**config.mk**
```make
export PLATFORM = asap7
export DESIGN_NAME = vram_arbiter_flat
export DESIGN_NICKNAME = d
export VERILOG_FILES = /design/src/rtl/video_pkg.sv /design/src/rtl/vram_arbiter_if.sv /design/src/rtl/vram_read_pipe.sv /design/src/rtl/vram_arbiter.sv /design/src/flat_wrapper.sv
export SDC_FILE = /design/constraint.sdc
export NUM_CORES = 1
export LEC_CHECK = 0
export BUFFER_PORTS_ARGS = -buffer_cell BUFx2_ASAP7_75t_R
export CORE_ASPECT_RATIO = 1.25
export CORE_MARGIN = 1.5
export CORE_UTILIZATION = 40
export CORNER = WC
export CTS_CLUSTER_SIZE = 14
export DETAILED_ROUTE_END_ITERATION = 10
export SYNTH_ARGS = -nofsm -noshare
export SYNTH_HDL_FRONTEND = slang
export SYNTH_SLANG_ARGS = --single-unit
```
**constraint.sdc**
```tcl
# times in ps, capacitances in fF
create_clock -name clock25 -period 840 [get_ports clock25]
set_input_delay 42 -clock clock25 [delete_from_list [all_inputs] [get_ports clock25]]
set_output_delay 42 -clock clock25 [all_outputs]
set_load 5 [all_outputs]
```
**src/rtl/video_pkg.sv**
```systemverilog
// Shared video definitions: framebuffer defaults, read-tag ownership codes and
// the RGB332 to 8/8/8 colour expansion used by the VRAM read path.
package video_pkg;

    localparam int FB_WIDTH  = 320;
    localparam int FB_HEIGHT = 240;

    localparam logic OWNER_VID = 1'b0;
    localparam logic OWNER_CPU = 1'b1;

    typedef struct packed {
        logic valid;
        logic owner;
    } tag_t;

    typedef struct packed {
        logic [7:0] r;
        logic [7:0] g;
        logic [7:0] b;
    } rgb_t;

    // Bit replication keeps full-scale codes at 0xFF and zero at 0x00.
    function automatic rgb_t expand332(input logic [7:0] d);
        rgb_t c;
        c.r = {d[7:5], d[7:5], d[7:6]};
        c.g = {d[4:2], d[4:2], d[4:3]};
        c.b = {4{d[1:0]}};
        return c;
    endfunction

endpackage

```
**src/rtl/vram_arbiter_if.sv**
```systemverilog
// Bundle of the video, CPU and VRAM signals around the arbiter; slave is the
// arbiter's view, master is the surrounding system (HDMI block, CPU, VRAM).
interface vram_arbiter_if #(
    parameter int ADDR_W = 17
) ();

    logic              vid_en;
    logic [11:0]       vid_x;
    logic [11:0]       vid_y;
    logic [7:0]        pix_r;
    logic [7:0]        pix_g;
    logic [7:0]        pix_b;

    logic              cpu_req;
    logic              cpu_we;
    logic [ADDR_W-1:0] cpu_addr;
    logic [7:0]        cpu_wdata;
    logic              cpu_ack;
    logic [7:0]        cpu_rdata;
    logic              cpu_rvalid;
    logic              cpu_starve;

    logic [ADDR_W-1:0] mem_addr;
    logic              mem_we;
    logic [7:0]        mem_wdata;
    logic [7:0]        mem_rdata;

    modport slave (
        input  vid_en, vid_x, vid_y,
        output pix_r, pix_g, pix_b,
        input  cpu_req, cpu_we, cpu_addr, cpu_wdata,
        output cpu_ack, cpu_rdata, cpu_rvalid, cpu_starve,
        output mem_addr, mem_we, mem_wdata,
        input  mem_rdata
    );

    modport master (
        output vid_en, vid_x, vid_y,
        input  pix_r, pix_g, pix_b,
        output cpu_req, cpu_we, cpu_addr, cpu_wdata,
        input  cpu_ack, cpu_rdata, cpu_rvalid, cpu_starve,
        input  mem_addr, mem_we, mem_wdata,
        output mem_rdata
    );

endinterface

```
**src/rtl/vram_read_pipe.sv**
```systemverilog
// Tracks who owns each issued VRAM read and steers the returning byte either
// to the pixel registers or to the CPU read-data port.
module vram_read_pipe
    import video_pkg::*;
#(
    parameter int RD_LATENCY = 1
) (
    input  logic       clock25,
    input  logic       resetn,
    input  tag_t       i_issue,
    input  logic [7:0] i_memRdata,
    output logic [7:0] o_pixR,
    output logic [7:0] o_pixG,
    output logic [7:0] o_pixB,
    output logic [7:0] o_cpuRdata,
    output logic       o_cpuRvalid
);

    tag_t r_tags [RD_LATENCY+1];
    tag_t w_head;
    rgb_t w_rgb;

    assign w_head = r_tags[RD_LATENCY];
    assign w_rgb  = expand332(i_memRdata);

    // Stage 0 is loaded on the same edge that registers mem_addr, so the last
    // stage lines up with mem_rdata RD_LATENCY edges later.
    always_ff @(posedge clock25 or negedge resetn) begin
        if (!resetn) begin
            for (int i = 0; i <= RD_LATENCY; i++) begin
                r_tags[i] <= '0;
            end
        end else begin
            r_tags[0] <= i_issue;
            for (int i = 1; i <= RD_LATENCY; i++) begin
                r_tags[i] <= r_tags[i-1];
            end
        end
    end

    always_ff @(posedge clock25 or negedge resetn) begin
        if (!resetn) begin
            o_pixR      <= '0;
            o_pixG      <= '0;
            o_pixB      <= '0;
            o_cpuRdata  <= '0;
            o_cpuRvalid <= 1'b0;
        end else begin
            o_cpuRvalid <= w_head.valid && (w_head.owner == OWNER_CPU);
            if (w_head.valid && (w_head.owner == OWNER_VID)) begin
                o_pixR <= w_rgb.r;
                o_pixG <= w_rgb.g;
                o_pixB <= w_rgb.b;
            end
            if (w_head.valid && (w_head.owner == OWNER_CPU)) begin
                o_cpuRdata <= i_memRdata;
            end
        end
    end

endmodule

```
**src/rtl/vram_arbiter.sv**
```systemverilog
// Single-port VRAM arbiter: scan-out pixel fetches take any cycle they need,
// the CPU gets every remaining slot.
module vram_arbiter
    import video_pkg::*;
#(
    parameter int WIDTH      = FB_WIDTH,
    parameter int HEIGHT     = FB_HEIGHT,
    parameter int ADDR_W     = 17,
    parameter int RD_LATENCY = 1
) (
    input  logic          clock25,
    input  logic          resetn,
    vram_arbiter_if.slave bus
);

    localparam int STARVE_LIMIT = 2 * WIDTH;
    localparam int CNT_W        = $clog2(STARVE_LIMIT + 1);

    generate
        if (WIDTH * HEIGHT > (2 ** ADDR_W)) begin : g_sizeCheck
            $error("vram_arbiter: framebuffer does not fit in ADDR_W");
        end
    endgenerate

    logic [11:0]       r_xPrev;
    logic [11:0]       r_yPrev;
    logic [ADDR_W-1:0] r_lineBase;
    logic [ADDR_W-1:0] r_memAddr;
    logic              r_memWe;
    logic [7:0]        r_memWdata;
    logic              r_cpuAck;
    logic              r_cpuStarve;
    logic [CNT_W-1:0]  r_starveCnt;

    logic              w_vidReq;
    logic              w_cpuGrant;
    logic [ADDR_W-1:0] w_lineBase;
    logic [ADDR_W-1:0] w_vidAddr;
    tag_t              w_issue;

    assign w_vidReq   = bus.vid_en && ({bus.vid_x, bus.vid_y} != {r_xPrev, r_yPrev});
    assign w_cpuGrant = bus.cpu_req && !w_vidReq;

    // Line base advances by one line per y step instead of multiplying y by WIDTH.
    always_comb begin
        w_lineBase = r_lineBase;
        if (bus.vid_y == 12'd0) begin
            w_lineBase = '0;
        end else if (bus.vid_y != r_yPrev) begin
            w_lineBase = r_lineBase + ADDR_W'(WIDTH);
        end
    end

    assign w_vidAddr     = w_lineBase + ADDR_W'(bus.vid_x);
    assign w_issue.valid = w_vidReq || (w_cpuGrant && !bus.cpu_we);
    assign w_issue.owner = w_vidReq ? OWNER_VID : OWNER_CPU;

    always_ff @(posedge clock25 or negedge resetn) begin
        if (!resetn) begin
            r_xPrev    <= '1;
            r_yPrev    <= '1;
            r_lineBase <= '0;
            r_memAddr  <= '0;
            r_memWe    <= 1'b0;
            r_memWdata <= '0;
            r_cpuAck   <= 1'b0;
        end else begin
            if (bus.vid_en) begin
                r_xPrev    <= bus.vid_x;
                r_yPrev    <= bus.vid_y;
                r_lineBase <= w_lineBase;
            end
            r_cpuAck <= w_cpuGrant;
            r_memWe  <= w_cpuGrant && bus.cpu_we;
            if (w_vidReq) begin
                r_memAddr <= w_vidAddr;
            end else if (w_cpuGrant) begin
                r_memAddr  <= bus.cpu_addr;
                r_memWdata <= bus.cpu_wdata;
            end
        end
    end

    // Starvation flag is sticky until reset so software can see it after the fact.
    always_ff @(posedge clock25 or negedge resetn) begin
        if (!resetn) begin
            r_starveCnt <= '0;
            r_cpuStarve <= 1'b0;
        end else if (w_cpuGrant) begin
            r_starveCnt <= '0;
        end else if (bus.cpu_req) begin
            if (r_starveCnt < CNT_W'(STARVE_LIMIT)) begin
                r_starveCnt <= r_starveCnt + 1'b1;
            end
            if (r_starveCnt >= CNT_W'(STARVE_LIMIT - 1)) begin
                r_cpuStarve <= 1'b1;
            end
        end
    end

    assign bus.mem_addr   = r_memAddr;
    assign bus.mem_we     = r_memWe;
    assign bus.mem_wdata  = r_memWdata;
    assign bus.cpu_ack    = r_cpuAck;
    assign bus.cpu_starve = r_cpuStarve;

    vram_read_pipe #(
        .RD_LATENCY(RD_LATENCY)
    ) u_readPipe (
        .clock25     (clock25),
        .resetn      (resetn),
        .i_issue     (w_issue),
        .i_memRdata  (bus.mem_rdata),
        .o_pixR      (bus.pix_r),
        .o_pixG      (bus.pix_g),
        .o_pixB      (bus.pix_b),
        .o_cpuRdata  (bus.cpu_rdata),
        .o_cpuRvalid (bus.cpu_rvalid)
    );

endmodule

```
**src/flat_wrapper.sv**
```systemverilog
// flat-port wrapper written by rule: the top's interface ports become plain ports
module vram_arbiter_flat import video_pkg::*;
#(
    parameter int WIDTH      = FB_WIDTH,
    parameter int HEIGHT     = FB_HEIGHT,
    parameter int ADDR_W     = 17,
    parameter int RD_LATENCY = 1
)
  (clock25, resetn, bus_vid_en, bus_vid_x, bus_vid_y, bus_pix_r, bus_pix_g, bus_pix_b, bus_cpu_req, bus_cpu_we, bus_cpu_addr, bus_cpu_wdata, bus_cpu_ack, bus_cpu_rdata, bus_cpu_rvalid, bus_cpu_starve, bus_mem_addr, bus_mem_we, bus_mem_wdata, bus_mem_rdata);
  vram_arbiter_if #(.ADDR_W(ADDR_W)) bus_i ();
  input  logic clock25;
  input  logic resetn;
  input wire logic [$bits(bus_i.vid_en)-1:0] bus_vid_en;
  input wire logic [$bits(bus_i.vid_x)-1:0] bus_vid_x;
  input wire logic [$bits(bus_i.vid_y)-1:0] bus_vid_y;
  output wire logic [$bits(bus_i.pix_r)-1:0] bus_pix_r;
  output wire logic [$bits(bus_i.pix_g)-1:0] bus_pix_g;
  output wire logic [$bits(bus_i.pix_b)-1:0] bus_pix_b;
  input wire logic [$bits(bus_i.cpu_req)-1:0] bus_cpu_req;
  input wire logic [$bits(bus_i.cpu_we)-1:0] bus_cpu_we;
  input wire logic [$bits(bus_i.cpu_addr)-1:0] bus_cpu_addr;
  input wire logic [$bits(bus_i.cpu_wdata)-1:0] bus_cpu_wdata;
  output wire logic [$bits(bus_i.cpu_ack)-1:0] bus_cpu_ack;
  output wire logic [$bits(bus_i.cpu_rdata)-1:0] bus_cpu_rdata;
  output wire logic [$bits(bus_i.cpu_rvalid)-1:0] bus_cpu_rvalid;
  output wire logic [$bits(bus_i.cpu_starve)-1:0] bus_cpu_starve;
  output wire logic [$bits(bus_i.mem_addr)-1:0] bus_mem_addr;
  output wire logic [$bits(bus_i.mem_we)-1:0] bus_mem_we;
  output wire logic [$bits(bus_i.mem_wdata)-1:0] bus_mem_wdata;
  input wire logic [$bits(bus_i.mem_rdata)-1:0] bus_mem_rdata;
  assign bus_i.vid_en = bus_vid_en;
  assign bus_i.vid_x = bus_vid_x;
  assign bus_i.vid_y = bus_vid_y;
  assign bus_pix_r = bus_i.pix_r;
  assign bus_pix_g = bus_i.pix_g;
  assign bus_pix_b = bus_i.pix_b;
  assign bus_i.cpu_req = bus_cpu_req;
  assign bus_i.cpu_we = bus_cpu_we;
  assign bus_i.cpu_addr = bus_cpu_addr;
  assign bus_i.cpu_wdata = bus_cpu_wdata;
  assign bus_cpu_ack = bus_i.cpu_ack;
  assign bus_cpu_rdata = bus_i.cpu_rdata;
  assign bus_cpu_rvalid = bus_i.cpu_rvalid;
  assign bus_cpu_starve = bus_i.cpu_starve;
  assign bus_mem_addr = bus_i.mem_addr;
  assign bus_mem_we = bus_i.mem_we;
  assign bus_mem_wdata = bus_i.mem_wdata;
  assign bus_i.mem_rdata = bus_mem_rdata;
  vram_arbiter #(.WIDTH(WIDTH), .HEIGHT(HEIGHT), .ADDR_W(ADDR_W), .RD_LATENCY(RD_LATENCY)) u_core (.clock25(clock25), .resetn(resetn), .bus(bus_i));
endmodule
```
Yosys cells after proc, flatten, opt, wreduce, memory -nomap -nowiden
Cells that the tools add are included.
{ "totals": {"ff_bits": 116, "elab_cells": 52} }
{ "op_classes": {"bitwise": 3, "n_reduce_logical": 16, "eq_ne": 2, "n_addsub": 3, "n_lt_le_gt_ge": 2, "n_mux": 8} }
{ "ops": {"columns": ["op", "n"], "rows": [
  ["two-way mux 17 bit", 4],
  ["two-way mux 10 bit", 3],
  ["!= test 24 bit", 1],
  ["adder 17 x 12 -> 17 bit", 1],
  ["adder 17 x 9 -> 17 bit, second input constant", 1],
  ["logical NOT 12 bit", 1],
  ["!= test 12 bit", 1],
  ["adder 10 x 1 -> 10 bit, second input constant", 1],
  [">= comparator 10 bit, second input constant", 1],
  ["less-than comparator 10 bit, second input constant", 1],
  ["logical AND 1 bit", 6],
  ["nonzero test 2 bit", 3],
  ["AND reduction 2 bit", 2],
  ["inverter 1 bit", 3],
  ["AND reduction 3 bit", 1],
  ["logical NOT 1 bit", 2],
  ["logical OR 1 bit", 1],
  ["two-way mux 1 bit", 1]
]} }

Depth between registers and ports, before layout
Gate-level depths: netlist (run 1).
{ "logic_depth": {"ltp_word": 6, "depth_mapped": 17, "mapped_depth_nobuf": 13} }

Cells and area by module
From an unflattened synthesis (run 1), not the netlist that was laid out.
{ "unflattened": {"hier_cells": 688, "area_unflattened_um2": 97.701} }
{ "modules_own_cells": {"columns": ["module", "instances", "cells_each", "area_each_um2", "seq_area_each_um2"], "rows": [
  ["vram_arbiter", 1, 594, 84.170, 29.947],
  ["vram_read_pipe", 1, 94, 13.530, 7.961]
]} }

Worst setup path after synthesis (run 1)
OpenSTA, ideal clock, no wires.
{ "synth_timing": {"kind": "input -> register", "startpoint": "input bus_vid_y[5]", "endpoint": "register u_core.r_memAddr[15] (netlist: u_core.bus.mem_addr[15])", "setup_slack_ps": 0.6, "t_arrival_ps": 828.4, "stages": 17, "setup_ps": 10.9, "n_path_buf": 4, "cell_sequence": "OR4x1 > BUFx6f > NOR3x1 > BUFx2 > OR3x1 > BUFx2 > FAx1 > FAx1 > OA21x2 > OA21x2 > OA21x2 > OA222x2 > OR4x1 > AO31x2 > OR5x1 > OA211x2 > BUFx3"} }
{ "synth_between": {"elab_chain_len": 5} }
{ "synth_rtl": {"columns": ["element", "line_no", "rtl"], "rows": [
  ["start: declaration", "flat_wrapper.sv:15", "input wire logic [$bits(bus_i.vid_y)-1:0] bus_vid_y;"],
  ["!= test 12 bit or != test 24 bit (tied branches)", "vram_arbiter.sv:49, vram_arbiter.sv:41", null],
  ["two-way mux 17 bit or logical AND 1 bit (tied branches)", "vram_arbiter.sv:49, vram_arbiter.sv:41", null],
  ["two-way mux 17 bit or logical NOT 1 bit (tied branches)", "vram_arbiter.sv:47, vram_arbiter.sv:42", null],
  ["adder 17 x 12 -> 17 bit or logical AND 1 bit (tied branches)", "vram_arbiter.sv:54, vram_arbiter.sv:42", null],
  ["two-way mux 17 bit or nonzero test 2 bit (tied branches)", null, null],
  ["end signal: assignment", "vram_arbiter.sv:76", "r_memAddr <= w_vidAddr;"],
  ["end signal: assignment", "vram_arbiter.sv:78", "r_memAddr <= bus.cpu_addr;"],
  ["end: declaration", "vram_arbiter.sv:28", "logic [ADDR_W-1:0] r_memAddr;"]
]} }
Parallel ways exist; a longest one is shown, timed or not.
A chain may end at the register's enable or synchronous reset.

Final worst setup path (run 1)
Ends and elaborated chain as after synthesis.

==> results.cfg, run 1 <==
[outcome]
status = completed

[global_route]
first_global_vias = 6430
grt_overflow = 0
grt_max_degree = 52
grt_pass1_wl_um = 3284
grt_usage_pct = 7.405

[synth]
ys_warn_count = 1
netlist_instances = 683
async_reset_ff_share_pct = 100.0
synth_top_area_share_pct = 39.80
synth_common_cells = 100 x DFFASRHQNx1, 79 x INVx1, 71 x AO21x1, 61 x NOR2x1, 53 x BUFx2
synth-seq-area-share_pct = 39.80
syn_area_per_cell_um2 = 0.1394
synth_top_area_cell = DFFASRHQNx1
ys_ff_latch = 100
synth_area_leaders = DFFASRHQNx1 40%, AO21x1 6.5%, NOR2x1 5.6%, XOR2x2 5.4%, BUFx2 4.1%
synth_most_common_cell = DFFASRHQNx1
ys_types = 41
synth.cell_area_um2 = 95.24
synthFlopType = DFFASRHQNx1

[floorplanning]
ios = 123
fp-row-count = 63
core_um2 = 234.2
die_h_um = 20.25
initial_utilization_pct = 40.66
dieArea_um2 = 340.2
die_w_um = 16.80

[drt]
post-route-drc-count = 0
ant_nets = 0
wirelength_um = 2088
vias_per_cell = 6.429
drt_iter0_drc = 146
firstDrtPassIters = 5
wl_m3_um = 1011
wl_m4_um = 152
wl_per_cell_um = 1.924
vias = 6975
m2_length_um = 841

[clock_tree]
cts-buffers-inserted = 9
cts_resized = 0
clockBufferDepth = 2
cts.sinks = 100
clk_latency_ps = 100
cts.reportedPaths.clkPinSlew_ps = 43
cts_tree = done
root_buffer = BUFx4
cts-htree-levels = 3
post-cts-setup-buffer-count = 0

[timing]
rsz0062_at_grt = false
fin_setup_tns_ps = 0
fin_crit_sh_pct = 89.57
fmax_ghz = 1.329
slew_headroom_pct = 23.67
fin_skew_ps = 7.030
setup_violations = 0
layout_setup_ws_ps = 87.63
final-hold-violation-count = 0
tightest_slew_ps = 244.2
min_period_ps = 752.4
drv_slew = 0

[layout]
n_antenna_cell = 0
nets = 1020
syn_to_final_growth_pct = 22.55
drive_above_1_share_pct = 40.25

[place]
dp_hpwl_um = 1534
place.port_buffers = 122
gp_congestion = 0.5516
pre_cts_ws_ps = 33.54

[worst_setup_path]
regToRegEndpoint = u_core.bus.mem_addr[15]
cp_max_fo = 6
ff2ff_path_depth = 11
cp-start-kind = primary input
critPathArrivalTime_ps = 844
worstSetupPathType = in2reg
cp.required_ps = 932
r2r-start = u_core.r_lineBase[0]
rrSetupSlack_ps = 108
end_kind = register

[hold_path]
holdPathEnd = u_core.r_yPrev[10]
min_path_type = in2reg
hold_depth = 3
hp-start = bus_vid_y[10]

[power]
vdd_drop_max_v = 0.001207
p_leak_nw = 1067
p_per_area_nw_per_um2 = 3297

[run]
drv_cap = 0
per-stage QoR:
| stage | hold WS, ps | total power, mW | instance area, um^2 | utilization [%] | cells |
|---|---|---|---|---|---|
| 2_1_floorplan | -0.8424 | 0.2872 | 99.57 | - | 782 |
| 3_3_place_gp | 64.27 | 0.3175 | 108.5 | 46.33 | 982 |
| 3_5_place_dp | 65.43 | 0.3180 | 108.5 | 46.33 | 982 |
| 4_1_cts | 0.1644 | 0.3863 | 116.0 | 49.52 | 1075 |
| 5_1_grt | 0.7780 | 0.4003 | 116.7 | 49.83 | 1085 |
| 6_report | 5.633 | 0.3848 | 116.7 | 49.83 | 1085 |
how the worst max path moves through the flow:
stage / start / end / slack, ps / cells after the start
after floorplan: bus_vid_y[5] / u_core.bus.mem_addr[15] / 0.6 / 17
after global placement: bus_vid_y[5] / u_core.bus.mem_addr[15] / 41 / 14
after detailed placement: bus_vid_y[6] / u_core.bus.mem_addr[15] / 34 / 14
after CTS: u_core.r_yPrev[3] / u_core.bus.mem_addr[15] / 105 / 8
after global routing: bus_vid_y[6] / u_core.bus.mem_addr[15] / 72 / 16
final: bus_vid_y[5] / u_core.bus.mem_addr[15] / 88 / 16
kinds of logic after synthesis:
kind of cell | count (synthesis) | share of synthesized area, %
buffers and inverters | 136 | 8.236
XOR/XNOR | 61 | 10.41
flip-flops | 100 | 39.80
AND/OR/NAND/NOR | 212 | 20.47
other | 1 | 0.04593
AO/OA/AOI/OAI | 165 | 19.78
adder cells (fa/ha/maj) | 8 | 1.255
worst max-delay path: stages:
cell,delay (ps)
BUFx2,19
BUFx2,24
BUFx2,34
OR4x1,63
NOR3x1,54
OR3x1,64
FAx1,71
FAx1,74
OA21x2,55
OA21x2,36
OA21x2,39
OA222x2,48
OR4x1,64
AO31x2,37
OR5x1,63
OA211x2,55
timing repair:
item | in CTS | in global routing
hold buffers | 79 | 10
setup endpoints to repair | 0 | 0
endpoints found under the hold margin | 94 | 10
cell usage in the layout (no fill, tap or decap), types with 16 or more instances in the layout:
master       instances
XOR2x2              32
AO21x1              70
BUFx2              216
NOR2x1              61
AND2x2              23
TIEHIx1            100
AND3x1              29
NAND2x1             33
DFFASRHQNx1        100
INVx1               79
OA21x2              19
OA211x2             21
OR3x1               16
AOI21x1             19
XNOR2x2             20
layer usage:
layer / up-vias / global-route usage (%) / share of wire [%]
M6: 0 / 0 / 0
M3: 347 / 14.85 / 48
M4: 63 / 1.722 / 7.3
M7: - / 0 / 0
M1: 2707 / - / -
M5: 0 / 2.348 / 3.9
M2: 3858 / 17.15 / 40
cell type report:
type / count / area (um^2)
sequential: 100 / 37.91
timing repair buffer: 220 / 16.14
clock inverter: 2 / 0.2041
inverter: 79 / 3.455
fill: 1271 / 117.5
tie: 100 / 4.374
clock buffer: 12 / 1.502
multi-input combinational: 446 / 49.46
tap: 126 / 3.674
where the power goes:
| part | internal [mW] | switching (mW) |
|---|---|---|
| Clock | 0.0273 | 0.0366 |
| Combinational | 0.0935 | 0.0975 |
| Sequential | 0.112 | 0.0171 |
state kept, by name (all words and copies together) (netlist names):
| register | count |
|---|---|
| u_core.bus.mem_wdata | 8 |
| u_core.u_readPipe.o_pixB | 2 |
| u_core.bus.mem_we | 1 |
| u_core.r_yPrev | 12 |
| u_core.bus.mem_addr | 17 |
| u_core.bus.cpu_ack | 1 |
| u_core.r_xPrev | 12 |
| u_core.r_lineBase | 17 |
| u_core.u_readPipe.o_pixR | 3 |
| u_core.bus.cpu_starve | 1 |
| u_core.r_starveCnt | 10 |
| u_core.u_readPipe.o_cpuRvalid | 1 |
| u_core.u_readPipe.o_cpuRdata | 8 |
| u_core.u_readPipe.o_pixG | 3 |
| u_core.u_readPipe.r_tags | 4 |
No activity file was read; power rests on OpenSTA's default activity.
==> run 2, diff against run 1 <==
- CTS_BUF_LIST: unset -> BUFx2_ASAP7_75t_R
- clock period: 840 -> 920 ps (I/O delays scaled with it)
==> run 2 against run 1 <==
Compared with the run above:
- register-to-register slack improved by 60 ps
- first-iteration DRC count shrank 3.4%
- critical path type is now reg2reg
- clock power is 27% lower
- critical path depth decreased by 7
- core utilization rose by 1.4 points
- worst setup slack improved by 81 ps
- combinational power fell by 7%
- cell area rose by 2.8%
==> results.cfg, run 2 (same netlist as run 1, synthesis figures left out) <==
[drt]
wl_per_cell_um = 1.909
wirelength_um = 2173
drt_iter0_drc = 141
vias_per_cell = 6.395
firstDrtPassIters = 6
ant_nets = 0
post-route-drc-count = 0
vias = 7277

[worst_setup_path]
rrSetupSlack_ps = 169
cp-start-kind = register
path_delay_family = simple AND/OR/NAND/NOR gates
ff2ff_path_depth = 9
r2r-start = u_core.r_yPrev[2]
cp_num_cells = 9
crit_chain = XOR2x2, AND4x1, AND3x1, AO21x2, AOI211x1, OR4x1, OR3x1, XOR2x2, AND2x2
cp.required_ps = 1006
crit_top_cell = XOR2x2
worstSetupPathType = reg2reg
critPathArrivalTime_ps = 837
critPathBufInv = 0
crit_start = u_core.r_yPrev[2]
max_stage_delay_ps = 127
crit_path_end = u_core.r_starveCnt[6]
end_kind = register
crit_slowest_cell = DFFASRHQNx1
regToRegEndpoint = u_core.r_starveCnt[6]
cp_max_fo = 12

[floorplanning]
dieArea_um2 = 340.2
initial_utilization_pct = 40.66
ios = 123
die_h_um = 20.25
die_w_um = 16.80
core_um2 = 234.2
fp-row-count = 63

[power]
vdd_drop_max_v = 0.001156
p_per_area_nw_per_um2 = 2861
p_leak_nw = 1103

[clock_tree]
cts-htree-levels = 3
clk_latency_ps = 112
cts_tree = done
cts-buffers-inserted = 9
clockBufferDepth = 2
cts.reportedPaths.clkPinSlew_ps = 75
root_buffer = BUFx2
cts.sinks = 100
post-cts-setup-buffer-count = 0

[layout]
fin_cells = 1138
drive_above_1_share_pct = 43.38
nets = 1071
final_common_cell = BUFx2
syn_to_final_growth_pct = 25.95
n_antenna_cell = 0
layout_common_cells = 278 x BUFx2, 100 x DFFASRHQNx1, 100 x TIEHIx1

[timing]
tightest_slew_ps = 250.5
min_period_ps = 751.3
fmax_ghz = 1.331
slew_headroom_pct = 21.71
rsz0062_at_grt = false
final-hold-violation-count = 0
fin_skew_ps = 12.87
fin_setup_tns_ps = 0
drv_slew = 0
fin_crit_sh_pct = 81.66
setup_violations = 0

[hold_path]
min_path_type = in2reg
hp-start = bus_cpu_addr[13]

[run]
drv_cap = 0

[place]
gp_congestion = 0.5445
place.port_buffers = 122
dp.cells = 981
dp_hpwl_um = 1522

[outcome]
status = completed

[global_route]
grt_overflow = 0
grt_usage_pct = 7.655
grt_pass1_wl_um = 3406
first_global_vias = 6791
grt_max_degree = 49
==> run 2: worst min-delay path, stage by stage <==
cell,delay [ps]
BUFx2,23
BUFx2,27
NAND2x1,15
OA211x2,35
AOI21x1,12
==> run 2: per-stage QoR <==
step | cell area (um^2) | util [%] | power [mW] | setup slack (ps) | hold slack [ps]
5_1_grt | 120.0 | 51.21 | 0.3576 | 150.3 | 0.7837
3_5_place_dp | 108.4 | 46.29 | 0.2901 | 98.68 | 70.13
6_report | 120.0 | 51.21 | 0.3431 | 168.8 | 12.26
4_1_cts | 119.2 | 50.90 | 0.3445 | 174.3 | 1.746
2_1_floorplan | 99.57 | - | 0.2623 | 76.64 | 3.158
3_3_place_gp | 108.4 | 46.29 | 0.2894 | 105.3 | 67.55
==> run 2: power by group <==
group | internal, mW | leakage (nW) | switching, mW
Combinational | 0.0881 | 845 | 0.0900
Sequential | 0.102 | 240 | 0.0154
Clock | 0.0114 | 17.6 | 0.0351
Total | 0.202 | 1100 | 0.140
==> run 2: layout make-up <==
class                           instances  area [um^2]
Sequential cell                       100        37.91
Clock inverter                          6       0.5103
Multi-Input combinational cell        446        49.46
Timing Repair Buffer                  271        19.84
Tie cell                              100        4.374
Inverter                               79        3.455
Clock buffer                           10       0.7290
Fill cell                            1288        114.3
Tap cell                              126        3.674
==> run 2: layer usage <==
metal / vias to the layer above / share of wire (%) / GRT usage (%) / wire (um)
M1: 2811 / - / - / -
M7: - / 0 / 0 / 0
M6: 0 / 0 / 0 / 0
M3: 312 / 50 / 15.90 / 1097
M5: 0 / 3.6 / 2.230 / 78
M2: 4090 / 40 / 17.41 / 859
M4: 64 / 6.3 / 1.596 / 137
==> run 2: worst min path at each step <==
stage	end	slack [ps]	depth (start not counted)
floorplan	u_core.r_xPrev[0]	3	0
global placement	u_core.u_readPipe.r_tags[0]	68	1
detailed placement	u_core.u_readPipe.r_tags[0]	70	1
CTS	u_core.bus.mem_addr[6]	2	5
global route	u_core.bus.mem_wdata[6]	0.8	3
finish	u_core.bus.mem_addr[13]	12	5
==> run 2: timing repair <==
item,CTS,global route
hold buffers,131,10
gates resized for setup,0,0
endpoints found under the hold margin,100,10
endpoints found under the setup margin,0,0
==> run 3, diff against run 2 <==
- ABC_AREA: unset -> 1
- clock period: 920 -> 605 ps (I/O delays scaled with it)
==> run 3 against run 2 <==
Compared with the run above:
- core utilization rose by 5.3 points
- cell area rose by 7.4%
- die area decreased by 2.0%
- area after synthesis fell by 2.4%
- worst hold slack lost 1.2 ps
- critical endpoint is now u_core.bus.mem_addr[15]
- largest cell class unchanged
- largest power group unchanged
==> results.cfg, run 3 <==
[timing]
tightest_slew_ps = 226.4
fin_crit_sh_pct = 99.40
min_period_ps = 601.4
setup_violations = 0
final-hold-violation-count = 0
rsz0062_at_grt = true
drv_slew = 0
fmax_ghz = 1.663
fin_setup_tns_ps = 0
slew_headroom_pct = 29.26
fin_skew_ps = 14.84

[clock_tree]
cts-buffers-inserted = 9
cts.sinks = 100
root_buffer = BUFx2
cts_tree = done
cts.reportedPaths.clkPinSlew_ps = 93
cts-htree-levels = 3
clockBufferDepth = 2
clk_latency_ps = 116

[synth]
ys_ff_latch = 100
synthFlopType = DFFASRHQNx1
syn_area_per_cell_um2 = 0.1354
netlist_instances = 686
synth_top_area_share_pct = 40.80
synth_top_area_cell = DFFASRHQNx1
ys_types = 36
synth.cell_area_um2 = 92.92
async_reset_ff_share_pct = 100.0
synth_common_cells = 102 x INVx1, 100 x DFFASRHQNx1, 82 x NOR2x1, 75 x AO21x1, 46 x NAND2x1
ys_warn_count = 1
synth_most_common_cell = INVx1
synth-seq-area-share_pct = 40.80
synth_area_leaders = DFFASRHQNx1 41%, NOR2x1 7.7%, AO21x1 7.1%, INVx1 4.8%, XNOR2x2 4.5%

[floorplanning]
ios = 123
core_um2 = 227.8
die_h_um = 20.04
fp-row-count = 62
dieArea_um2 = 333.3
die_w_um = 16.63
initial_utilization_pct = 40.79

[drt]
wl_m4_um = 135
drt_iter0_drc = 144
vias_per_cell = 5.787
m2_length_um = 806
wl_per_cell_um = 1.640
wl_m3_um = 1061
post-route-drc-count = 0
firstDrtPassIters = 4
wirelength_um = 2070
maxUsedRoutingLayer = M5
vias = 7303
ant_nets = 0

[worst_setup_path]
worstSetupPathType = reg2reg
cp_max_fo = 4
ff2ff_path_depth = 14
end_kind = register
cp.required_ps = 691
critPathArrivalTime_ps = 687
cp-start-kind = register

[power]
p_leak_nw = 1242
p_per_area_nw_per_um2 = 4262
power_mw = 0.5491
vdd_drop_max_v = 0.001533

[hold_path]
min_path_type = in2reg
hold_depth = 6

[place]
gp_congestion = 0.5512
dp_hpwl_um = 1495
place.port_buffers = 122

[layout]
n_antenna_cell = 0
final_core_util_pct = 56.56
drive_above_1_share_pct = 44.55
fillers = 1271
nets = 1197
layout_common_cells = 363 x BUFx2, 101 x INVx1, 100 x DFFASRHQNx1, 100 x TIEHIx1, 77 x NOR2x1
syn_to_final_growth_pct = 38.66
final_common_cell = BUFx2

[run]
drv_cap = 0

[global_route]
grt_max_degree = 74
grt_overflow = 0
grt_usage_pct = 7.576
first_global_vias = 6834
grt_pass1_wl_um = 3366

[outcome]
status = completed
run 3: cell count changes in the layout (fill, tap and decap cells not counted), sizes merged, moves of 12 or more:
cell | before | now
BUF | 281 | 384
NOR2 | 61 | 92
INV | 85 | 111
OAI21 | 6 | 29
NAND2 | 33 | 54
OA211 | 21 | 1
AND4 | 13 | 1
AOI21 | 19 | 31
XOR2 | 32 | 20
run 3: path summary, 6_finish.rpt:
kind	start	endpoint	slack [ps]
min in group asynchronous	resetn	u_core.r_starveCnt[0]	26
max in group asynchronous	resetn	u_core.r_yPrev[6]	461
min reg2reg	u_core.u_readPipe.r_tags[2]	u_core.u_readPipe.r_tags[0]	55
max	u_core.r_yPrev[7]	u_core.bus.mem_addr[15]	4
min	bus_cpu_we	u_core.u_readPipe.r_tags[3]	11
max reg2reg	u_core.r_yPrev[7]	u_core.bus.mem_addr[15]	4
run 3: metal layers:
layer / up-vias / track usage [%]
M1: 2959 / -
M2: 3972 / 17.02
M3: 313 / 16.14
M4: 59 / 1.635
M5: 0 / 1.902
M6: 0 / 0
M7: - / 0
run 3: cell type report:
class | count | area [um^2] | area share [%]
clock buffer | 9 | 0.6561 | 0.5092
clock inverter | 7 | 1.473 | 1.143
inverter | 107 | 4.797 | 3.723
multi-input combinational | 440 | 48.00 | 37.25
sequential | 100 | 37.91 | 29.42
tap | 124 | 3.616 | 2.806
tie | 100 | 4.374 | 3.395
timing repair buffer | 375 | 28.02 | 21.75
run 3: kinds of logic (layout without fill, tap and decap cells):
kind of cell               after synthesis  after routing  synth area share, %
DFF                                    100            100                40.80
adders and majority gates                2              2               0.4394
other                                    1            100              0.04707
and+or+nand+nor                        227            227                23.98
AOI/OAI and AO/OA                      164            164                18.39
buffers and inverters                  145            498                8.206
xor gates and xnor gates                47             47                8.144
run 3: through the flow:
step	cell area [um^2]	cells	setup slack, ps	hold WS, ps
CTS	127.4	1246	-7.170	0.07748
finish	128.8	1262	3.612	11.02
global placement	111.3	1044	-8.107	56.28
detailed placement	111.3	1044	-14.87	56.51
global route	128.8	1262	-26.43	0.2529
floorplan	97.60	785	-21.63	-12.59
run 3: worst max-delay path, cell delays in order (launching register included):
cell         delay [ps]
DFFASRHQNx1         126
XNOR2x2              54
NOR2x1               17
NAND3x1              41
NOR2x2               36
OAI21x1              33
INVx1                26
AOI21x1              45
NOR2x1               35
NAND2x1              25
NOR2x1               24
NAND3x1              32
NAND2x1              24
AND2x2               35
OAI21x1              17
run 3: timing repair:
action,CTS,global route
setup endpoints to repair,13,18
endpoints found under the hold margin,127,5
pin swaps,20,18
hold buffers,181,5
setup buffers,5,11
run 3: where the power goes:
| part | switching [mW] | internal (mW) | leakage (nW) |
|---|---|---|---|
| combinational | 0.163 | 0.133 | 985 |
| sequential | 0.0156 | 0.152 | 231 |
| clock | 0.0628 | 0.0219 | 25.4 |
| total | 0.241 | 0.306 | 1240 |
